--- src/rtl/scan_keypad_pkg.sv ---
// Shared types for the keypad scanner: matrix geometry, frame classes,
// FSM states and the frame classification helper.
package scan_keypad_pkg;

    localparam int KP_ROWS = 4;
    localparam int KP_COLS = 4;
    localparam int KP_KEYS = KP_ROWS * KP_COLS;

    typedef enum logic [1:0] {
        NONE   = 2'd0,
        SINGLE = 2'd1,
        MULTI  = 2'd2
    } frame_class_e;

    typedef enum logic {
        IDLE    = 1'b0,
        PRESSED = 1'b1
    } kp_state_e;

    typedef struct packed {
        frame_class_e cls;
        logic [3:0]   code;
    } frame_t;

    // Code is forced to zero unless exactly one key is seen, so NONE and MULTI
    // frames always compare equal to their own kind in the debouncer.
    function automatic frame_t classify_frame(input logic [KP_KEYS-1:0] snap);
        frame_t      res;
        logic [3:0]  last_idx;
        int unsigned cnt;
        cnt      = 32'd0;
        last_idx = 4'h0;
        for (int i = 0; i < KP_KEYS; i++) begin
            if (snap[i]) begin
                cnt      = cnt + 32'd1;
                last_idx = 4'(i);
            end else begin
                cnt      = cnt;
            end
        end
        case (cnt)
            32'd0: begin
                res.cls  = NONE;
                res.code = 4'h0;
            end
            32'd1: begin
                res.cls  = SINGLE;
                res.code = last_idx;
            end
            default: begin
                res.cls  = MULTI;
                res.code = 4'h0;
            end
        endcase
        return res;
    endfunction

endpackage

--- src/rtl/scan_keypad_debounce.sv ---
// Frame-level debouncer: counts consecutive identical frames and flags the
// frame that reaches (or stays at) the required run length.
module keypad_debounce
    import scan_keypad_pkg::*;
#(
    parameter int DEBOUNCE_SCANS = 4
) (
    input  logic         clk,
    input  logic         rstn,
    input  logic         frame_stb_i,
    input  frame_class_e frame_class_i,
    input  logic [3:0]   frame_code_i,
    output logic         stable_stb_o,
    output frame_class_e stable_class_o,
    output logic [3:0]   stable_code_o
);

    localparam int              CNT_W   = $clog2(DEBOUNCE_SCANS + 1);
    localparam logic [CNT_W-1:0] CNT_MAX = CNT_W'(DEBOUNCE_SCANS);

    logic [CNT_W-1:0] match_cnt_q, match_cnt_d;
    frame_class_e     prev_class_q, prev_class_d;
    logic [3:0]       prev_code_q, prev_code_d;

    // Match counter and previous-frame next-state
    always_comb begin
        match_cnt_d  = match_cnt_q;
        prev_class_d = prev_class_q;
        prev_code_d  = prev_code_q;
        if (frame_stb_i) begin
            prev_class_d = frame_class_i;
            prev_code_d  = frame_code_i;
            if ((frame_class_i == prev_class_q) && (frame_code_i == prev_code_q)) begin
                if (match_cnt_q == CNT_MAX) begin
                    match_cnt_d = CNT_MAX;
                end else begin
                    match_cnt_d = match_cnt_q + CNT_W'(1);
                end
            end else begin
                match_cnt_d = CNT_W'(1);
            end
        end else begin
            match_cnt_d = match_cnt_q;
        end
    end

    // Debounce state registers
    always_ff @(posedge clk or negedge rstn) begin
        if (!rstn) begin
            match_cnt_q  <= {CNT_W{1'b0}};
            prev_class_q <= NONE;
            prev_code_q  <= 4'h0;
        end else begin
            match_cnt_q  <= match_cnt_d;
            prev_class_q <= prev_class_d;
            prev_code_q  <= prev_code_d;
        end
    end

    assign stable_stb_o   = frame_stb_i && (match_cnt_d == CNT_MAX);
    assign stable_class_o = frame_class_i;
    assign stable_code_o  = frame_code_i;

endmodule

--- src/rtl/scan_keypad.sv ---
// 4x4 active-low keypad scanner: row drive, column synchronizer, frame
// snapshot and press/release FSM around the frame debouncer.
module scan_keypad
    import scan_keypad_pkg::*;
#(
    parameter int SCAN_PERIOD    = 20000,
    parameter int DEBOUNCE_SCANS = 4
) (
    input  logic               clk,
    input  logic               rstn,
    input  logic [KP_COLS-1:0] col_in,
    output logic [KP_ROWS-1:0] row_out,
    output logic               key_valid,
    output logic [3:0]         key_code,
    output logic               key_down
);

    localparam int                TICK_W    = (SCAN_PERIOD > 1) ? $clog2(SCAN_PERIOD) : 1;
    localparam logic [TICK_W-1:0] TICK_LAST = TICK_W'(SCAN_PERIOD - 1);
    localparam int                ROW_W     = $clog2(KP_ROWS);
    localparam logic [ROW_W-1:0]  ROW_LAST  = ROW_W'(KP_ROWS - 1);

    logic [KP_COLS-1:0] col_meta_q, col_sync_q;
    logic [TICK_W-1:0]  tick_cnt_q, tick_cnt_d;
    logic [ROW_W-1:0]   row_idx_q, row_idx_d;
    logic [KP_ROWS-1:0] row_out_q, row_out_d;
    logic [KP_KEYS-1:0] snap_q, snap_d;
    logic               tick_s;
    logic               frame_stb_s;
    frame_t             frame_s;
    logic               stable_stb_s;
    frame_class_e       stable_class_s;
    logic [3:0]         stable_code_s;
    kp_state_e          state_q, state_d;
    logic               key_valid_q, key_valid_d;
    logic [3:0]         key_code_q, key_code_d;
    logic               key_down_q, key_down_d;

    assign tick_s      = (tick_cnt_q == TICK_LAST);
    assign frame_stb_s = tick_s && (row_idx_q == ROW_LAST);
    // Row 3 lands in snap_d on this same edge, so classify the updated copy.
    assign frame_s     = classify_frame(snap_d);

    // Column synchronizer; idle columns read high through the pull-ups
    always_ff @(posedge clk or negedge rstn) begin
        if (!rstn) begin
            col_meta_q <= 4'hF;
            col_sync_q <= 4'hF;
        end else begin
            col_meta_q <= col_in;
            col_sync_q <= col_meta_q;
        end
    end

    // Tick counter, row advance and snapshot capture
    always_comb begin
        tick_cnt_d = tick_cnt_q;
        row_idx_d  = row_idx_q;
        snap_d     = snap_q;
        if (tick_s) begin
            tick_cnt_d = {TICK_W{1'b0}};
            if (row_idx_q == ROW_LAST) begin
                row_idx_d = {ROW_W{1'b0}};
            end else begin
                row_idx_d = row_idx_q + ROW_W'(1);
            end
            for (int r = 0; r < KP_ROWS; r++) begin
                if (row_idx_q == ROW_W'(r)) begin
                    snap_d[r*KP_COLS +: KP_COLS] = ~col_sync_q;
                end else begin
                    snap_d[r*KP_COLS +: KP_COLS] = snap_q[r*KP_COLS +: KP_COLS];
                end
            end
        end else begin
            tick_cnt_d = tick_cnt_q + TICK_W'(1);
        end
        row_out_d = ~(4'b0001 << row_idx_d);
    end

    // Scan datapath registers
    always_ff @(posedge clk or negedge rstn) begin
        if (!rstn) begin
            tick_cnt_q <= {TICK_W{1'b0}};
            row_idx_q  <= {ROW_W{1'b0}};
            row_out_q  <= 4'b1110;
            snap_q     <= {KP_KEYS{1'b0}};
        end else begin
            tick_cnt_q <= tick_cnt_d;
            row_idx_q  <= row_idx_d;
            row_out_q  <= row_out_d;
            snap_q     <= snap_d;
        end
    end

    keypad_debounce #(
        .DEBOUNCE_SCANS (DEBOUNCE_SCANS)
    ) u_debounce (
        .clk            (clk),
        .rstn           (rstn),
        .frame_stb_i    (frame_stb_s),
        .frame_class_i  (frame_s.cls),
        .frame_code_i   (frame_s.code),
        .stable_stb_o   (stable_stb_s),
        .stable_class_o (stable_class_s),
        .stable_code_o  (stable_code_s)
    );

    // Press/release FSM; a different key while pressed needs a release first
    always_comb begin
        state_d     = state_q;
        key_code_d  = key_code_q;
        key_down_d  = key_down_q;
        key_valid_d = 1'b0;
        case (state_q)
            IDLE: begin
                if (stable_stb_s && (stable_class_s == SINGLE)) begin
                    key_code_d  = stable_code_s;
                    key_valid_d = 1'b1;
                    key_down_d  = 1'b1;
                    state_d     = PRESSED;
                end else begin
                    state_d     = IDLE;
                end
            end
            PRESSED: begin
                if (stable_stb_s && (stable_class_s == NONE)) begin
                    key_down_d = 1'b0;
                    state_d    = IDLE;
                end else begin
                    state_d    = PRESSED;
                end
            end
            default: begin
                key_down_d = 1'b0;
                state_d    = IDLE;
            end
        endcase
    end

    // FSM and output registers
    always_ff @(posedge clk or negedge rstn) begin
        if (!rstn) begin
            state_q     <= IDLE;
            key_valid_q <= 1'b0;
            key_code_q  <= 4'h0;
            key_down_q  <= 1'b0;
        end else begin
            state_q     <= state_d;
            key_valid_q <= key_valid_d;
            key_code_q  <= key_code_d;
            key_down_q  <= key_down_d;
        end
    end

    assign row_out   = row_out_q;
    assign key_valid = key_valid_q;
    assign key_code  = key_code_q;
    assign key_down  = key_down_q;

endmodule

--- config.mk ---
export PLATFORM = ihp-sg13g2
export DESIGN_NAME = scan_keypad
export DESIGN_NICKNAME = d
export VERILOG_FILES = /design/src/rtl/scan_keypad_pkg.sv /design/src/rtl/scan_keypad_debounce.sv /design/src/rtl/scan_keypad.sv
export SDC_FILE = /design/constraint.sdc
export NUM_CORES = 1
export LEC_CHECK = 0
export ABC_AREA = 1
export BUFFER_PORTS_ARGS = -buffer_cell sg13g2_buf_1
export CAP_MARGIN = 10
export CORE_AREA = 20 20 165 182
export DETAILED_ROUTE_END_ITERATION = 8
export DIE_AREA = 0 0 185 202
export GPL_TIMING_DRIVEN = 0
export HOLD_SLACK_MARGIN = 0.03
export PLACE_DENSITY = 0.44
export SETUP_SLACK_MARGIN = 0.1
export SKIP_CTS_REPAIR_TIMING = 1
export SYNTH_ARGS = -nofsm -noshare
export SYNTH_HDL_FRONTEND = slang
export SYNTH_SLANG_ARGS = --single-unit
--- constraint.sdc ---
create_clock -name clk -period 3.3 [get_ports clk]
set_clock_uncertainty 0.15 [all_clocks]
set_input_delay 0.33 -clock clk [delete_from_list [all_inputs] [get_ports clk]]
set_output_delay 0.33 -clock clk [all_outputs]
set_load 0.01 [all_outputs]
==> results of run 1 <==
-- critical path: cells and delay by family, from the launching register on --
family                 cells  cell delay (ns)
AO/OA/AOI/OAI              1             0.09
flip-flops                 1             0.19
buffers and inverters      6             0.61
AND/OR/NAND/NOR           36             2.91
-- worst paths after layout --
path / slack [ns] / endpoint / start / cells after the start
hold reg to reg: 0.04 / col_sync_q[3]$_DFF_PN1_ / col_meta_q[3]$_DFF_PN1_ / 0
setup / recovery: -0.79 / key_code[1]$_DFFE_PN0P_ / tick_cnt_q[1]$_DFF_PN0_ / 43
setup reg to reg: -0.79 / key_code[1]$_DFFE_PN0P_ / tick_cnt_q[1]$_DFF_PN0_ / 43
max in group asynchronous: 2.13 / snap_q[15]$_DFF_PN0_ / rstn / 4
min in group asynchronous: 0.27 / u_debounce.prev_code_q[3]$_DFFE_PN0P_ / rstn / 2
hold / removal: 0.04 / col_sync_q[3]$_DFF_PN1_ / col_meta_q[3]$_DFF_PN1_ / 0
-- per-layer routing --
| layer | vias up | wire [um] |
|---|---|---|
| Metal2 | 1137 | 5303 |
| Metal5 | - | 0 |
| Metal3 | 31 | 4147 |
| Metal4 | 0 | 175 |
| Metal1 | 1418 | - |
-- final cells by class --
class | count | area [um2] | area share, %
Multi-Input combinational cell | 253 | 2375 | 33.74
Sequential cell | 61 | 2992 | 42.50
Timing Repair Buffer | 60 | 533.4 | 7.577
Inverter | 57 | 312.1 | 4.433
Clock inverter | 3 | 16.33 | 0.2320
Clock buffer | 17 | 749.3 | 10.64
Buffer | 5 | 61.69 | 0.8763
-- power by group through the flow --
stage / logic [mW] / clock network, mW / registers (mW)
after detailed placement: 0.0180 / 0 / 1.01
after global placement: 0.0146 / 0 / 1.01
after floorplan: 0.00168 / 0 / 1.01
after CTS: 0.0181 / 1.02 / 0.999
after global routing: 0.0226 / 1.06 / 0.999
final: 0.0198 / 1.00 / 0.999
-- cells in the final DEF (no fill, tap or decap), types with 3 or more instances in the layout --
cell / count
xnor2_1: 8
a21oi_1: 16
nor3_2: 3
nand2_2: 36
nand4_1: 4
nor2_1: 36
nand2_1: 47
nor2b_1: 5
dlygate4sd3_1: 4
buf_8: 3
nor2b_2: 3
nand3_1: 47
buf_1: 55
nand2b_1: 3
a21oi_2: 3
nor2_2: 5
xor2_1: 3
o21ai_1: 11
a21o_1: 8
inv_1: 59
nor3_1: 10
buf_16: 17
dfrbpq_1: 59
-- state kept, by name (all words and copies together) (netlist names) --
name	count
col_sync_q	4
tick_cnt_q	15
row_idx_q	2
state_q	1
key_code	4
u_debounce.prev_code_q	4
u_debounce.prev_class_q	2
key_valid	1
key_down	1
col_meta_q	4
u_debounce.match_cnt_q	3
snap_q	16
row_out	4
-- kinds of logic after synthesis --
kind of cell              after synthesis  synth area share, %
AOI/OAI and AO/OA                      39                7.092
DFF                                    61                52.86
xor gates and xnor gates               11                2.824
buffers and inverters                  62                6.611
and+or+nand+nor                       203                30.62
-- metrics by stage --
step	worst slack [ns]	total power, mW
global placement	-0.7669	1.025
floorplan	-0.1919	1.009
CTS	-1.034	2.041
finish	-0.7888	2.023
global route	-1.217	2.076
detailed placement	-1.005	1.025
==> flow_summary.ini, run 1 <==
[die]
nWellTaps = 0
die_height_um = 202
die_w_um = 185
io_pins = 16
core_area_mm2 = 0.02294
rows = 42
dieArea_mm2 = 0.03737
start_util_pct = 24.65

[timing]
setup-tns-final_ns = -7.185
worstMarginPinSlew_ns = 0.2712
finalHoldWorstSlack_ns = 0.04225
period_needed_ns = 4.089
slew_headroom_pct = 89.19
fin_crit_sh_pct = 123.9
rsz0062_at_grt = yes
drv_fanout = 1
final_max_slew_viol_count = 0
hold_viol_final = 0
fmax_mhz = 244.6
setup_viol = 14
final.setup.worst_slack_ns = -0.7888

[synth]
synthFlopType = dfrbpq_1
synthTopCellsByCount = nand2_1 (65), dfrbpq_1 (61), inv_1 (56)
yosys.area.top_type = dfrbpq_1
syn_inst = 376
ys_types = 28
yosysMostFrequentCell = nand2_1
yosys.area.top_type_share_pct = 52.86
yosysWarnings = 1
mappedNetlistNets = 382
avgSynthCellArea_um2 = 15.04
synth_seq_area_share_pct = 52.86
syn-cell-area_mm2 = 0.005654
synth-seq-cells = 61
synth_area_leaders = dfrbpq_1 (53%), nand2_1 (8.3%), nand3_1 (7.5%)

[setup_path]
path_class = register to register
crit_top_cell = nand2_2
crit_fanout = 7
cp_slowest_stage_delay_ns = 0.19
start_kind = register
cp.required_ns = 3.32
slowest_stage = dfrbpq_2
worstSetupEndpointType = register
worstPathArrival_ns = 4.11

[clock_tree]
clkSlewWorstSetupHoldPaths_ns = 0.03
cts_sinks = 61
clock_latency_ns = 0.29
root_buffer = buf_8
numCtsBuffers = 17
cts_tree = done
htreeDepth = 4
cts_buffer_depth = 2

[flow_run]
drv_cap = 0

[global_routing]
grt_overflow_total = 0
antenna_found_initial = 0
grt_pass1_wl_mm = 15.31
grt_max_degree = 17
grtUsagemetal3_pct = 5.836
grt_use_metal4_pct = 0
top_usage_layer = Metal2
grt.total_usage_pct = 3.612
grtUsagemetal2_pct = 8.908
grt_pass1_vias = 2563

[route]
vias_per_cell = 5.671
vias = 2586
avgRoutedWirePerCell_um = 21.11
drtIter0Drc = 84
ant_nets = 0
drc = 0
drt_wl_total_mm = 9.626
first_pass_iters = 4

[finish]
instances_no_fill = 456
finish.utilization_pct = 30.69
drive_gt1_share_pct = 16.67
postLayoutCellArea_mm2 = 0.007040
num-fill-cells = 1544
area_delta_synth_final_pct = 24.52
diodes = 0
fin_nets = 461

[pwr]
p_switching_mw = 0.2917
peakVddDrop_mv = 1.597
power.share.switching_pct = 14.42
leakage_nw = 1032
power_frac_clock_pct = 49.6
p_per_area_mw_per_mm2 = 287.3
p_int_mw = 1.730
p_seq_share_pct = 49.4
p_comb_share_pct = 1.0

[placed_design]
dpl_cell_area_mm2 = 0.005884
hpwl_mm = 7.066
port_buffers = 15
globalplace.congestion = 0.4673
dp.cells = 404

[status]
status = complete, but fails checks
failed_checks = fanout limit, setup timing

[worst_hold_path]
min_path_type = register to register
Power figures use the tool's default switching activity.
==> run 2, diff against run 1 <==
--- a/config.mk
+++ b/config.mk
@@ -6,14 +6,14 @@
 export NUM_CORES = 1
 export LEC_CHECK = 0
 export ABC_AREA = 1
-export BUFFER_PORTS_ARGS = -buffer_cell sg13g2_buf_1
 export CAP_MARGIN = 10
 export CORE_AREA = 20 20 165 182
 export DETAILED_ROUTE_END_ITERATION = 8
 export DIE_AREA = 0 0 185 202
+export DONT_BUFFER_PORTS = 1
 export GPL_TIMING_DRIVEN = 0
 export HOLD_SLACK_MARGIN = 0.03
-export PLACE_DENSITY = 0.44
+export PLACE_DENSITY = 0.43
 export SETUP_SLACK_MARGIN = 0.1
 export SKIP_CTS_REPAIR_TIMING = 1
 export SYNTH_ARGS = -nofsm -noshare
==> run 2 against run 1 <==
Against the previous run: the flow finishes with violations (hold timing, fanout limit, setup timing); sequential share of layout area grew 0.28 points; total power increased by 2.4%; clock power grew 6%; largest cell class unchanged; via count shrank 1.6%; die area unchanged; sequential power about the same; register-to-register slack is essentially flat; critical path depth unchanged; worst hold slack worse by 0.047 ns; final cell count is 2.0% lower.
==> flow_summary.ini, run 2 (synthesis results as in run 1) <==
[placed_design]
dpl_cell_area_mm2 = 0.005703
dp.cells = 379
hpwl_mm = 6.518
port_buffers = 0
globalplace.congestion = 0.4625

[setup_path]
start_kind = register
crit_top_cell = nand2_2
timing.critical_path.from = tick_cnt_q[0]$_DFF_PN0_
worstPathArrival_ns = 4.11
path_class = register to register
slowest_stage = dfrbpq_2
crit_fanout = 8
cp_slowest_stage_delay_ns = 0.19
r2r-start = tick_cnt_q[0]$_DFF_PN0_
cp.required_ns = 3.32
worstSetupEndpointType = register

[clock_tree]
root_buffer = buf_8
numCtsBuffers = 17
clkSlewWorstSetupHoldPaths_ns = 0.03
htreeDepth = 4
clock_latency_ns = 0.30
cts_sinks = 61
cts_buffer_depth = 2
cts_tree = done

[finish]
fin_nets = 440
largest_reg_flops = 16
area_delta_synth_final_pct = 23.72
largest-register = snap_q
drive_gt1_share_pct = 17.67
diodes = 0
instances_no_fill = 447
largestRegisters = snap_q x16, tick_cnt_q x15
final_cell_mix = dfrbpq_1 (59), inv_1 (58), nand2_1 (47), nand3_1 (47), buf_1 (42)
postLayoutCellArea_mm2 = 0.006995
final_common_cell = dfrbpq_1

[die]
rows = 42
die_height_um = 202
start_util_pct = 24.65
die_w_um = 185
io_pins = 16
dieArea_mm2 = 0.03737
core_area_mm2 = 0.02294
nWellTaps = 0

[route]
drt-metal2-wl_mm = 5.378
first_pass_iters = 4
route.metal4.wl_um = 81
drc = 0
drt_wl_total_mm = 9.575
dr_wl_metal3_mm = 4.115
drtIter0Drc = 100
vias_per_cell = 5.694
vias = 2545
avgRoutedWirePerCell_um = 21.42
ant_nets = 0

[timing]
setup_viol = 14
final.setup.worst_slack_ns = -0.7879
slew_headroom_pct = 88.28
fin_crit_sh_pct = 123.9
rsz0062_at_grt = yes
drv_fanout = 1
final_max_slew_viol_count = 0
hold_viol_final = 1
period_needed_ns = 4.088
fmax_mhz = 244.6
worstMarginPinSlew_ns = 0.2939
setup-tns-final_ns = -7.279
finalHoldWorstSlack_ns = -0.004424

[global_routing]
antenna_found_initial = 0
grt_overflow_total = 0
grt_pass1_wl_mm = 15.33
grt_pass1_vias = 2553
grt_max_degree = 62
grt.total_usage_pct = 3.565

[pwr]
fin_total_pwr_mw = 2.071
leakage_nw = 1034
peakVddDrop_mv = 6.957
p_per_area_mw_per_mm2 = 296.0

[status]
failed_checks = hold timing, fanout limit, setup timing
status = complete, but fails checks

[worst_hold_path]
min_path_type = input port to async pin

[flow_run]
drv_cap = 0
==> run 2: cell count changes in the layout (fill, tap and decap cells not counted) <==
cell | before | now
buf_1 | 55 | 42
inv_1 | 59 | 58
dlygate4sd3_1 | 4 | 6
buf_4 | 2 | 4
buf_2 | 1 | 2
buf_8 | 3 | 2
inv_2 | 1 | 2
==> run 2: layout make-up <==
class | count | area [um2]
Multi-Input combinational cell | 253 | 2375
Timing Repair Buffer | 39 | 399.2
Clock buffer | 29 | 836.4
Fill cell | 1542 | 15940
Inverter | 57 | 313.9
Clock inverter | 3 | 16.33
Buffer | 5 | 61.69
Sequential cell | 61 | 2992
==> run 2: final timing paths <==
| kind | to | slack (ns) | cells past startpoint |
|---|---|---|---|
| max in group asynchronous | u_debounce.match_cnt_q[0]$_DFF_PN0_ | 2.57 | 1 |
| worst max-delay path | state_q$_DFF_PN0_ | -0.79 | 43 |
| min in group clk | col_sync_q[0]$_DFF_PN1_ | 0.04 | 0 |
| worst max register to register | state_q$_DFF_PN0_ | -0.79 | 43 |
| worst min-delay path | u_debounce.prev_code_q[3]$_DFFE_PN0P_ | -0.004 | 0 |
| worst min register to register | col_sync_q[0]$_DFF_PN1_ | 0.04 | 0 |
==> run 2: per-stage QoR <==
step | setup slack, ns | util, %
after global routing | -1.138 | 30.49
after floorplan | -0.1919 | -
after global placement | -0.7929 | 24.77
after detailed placement | -1.038 | 24.86
after CTS | -1.057 | 28.58
final | -0.7879 | 30.49
==> run 2: metal layers <==
layer	track usage (%)	part of all wire [%]	vias up
Metal5	0	0	-
Metal4	0	0.85	0
Metal3	5.695	43	17
Metal2	8.872	56	1149
Metal1	-	-	1379
==> run 2: where the power goes <==
group / switching [mW] / internal, mW
clock: 0.295 / 0.767
sequential: 0.000825 / 0.998
combinational: 0.00349 / 0.00424
total: 0.300 / 1.77
==> run 2: critical path, delay by kind of cell (launching register included) <==
kind	cells	cell delay, ns
compound gates	1	0.12
flops	1	0.19
simple gates	31	2.68
buf+inv	11	0.84
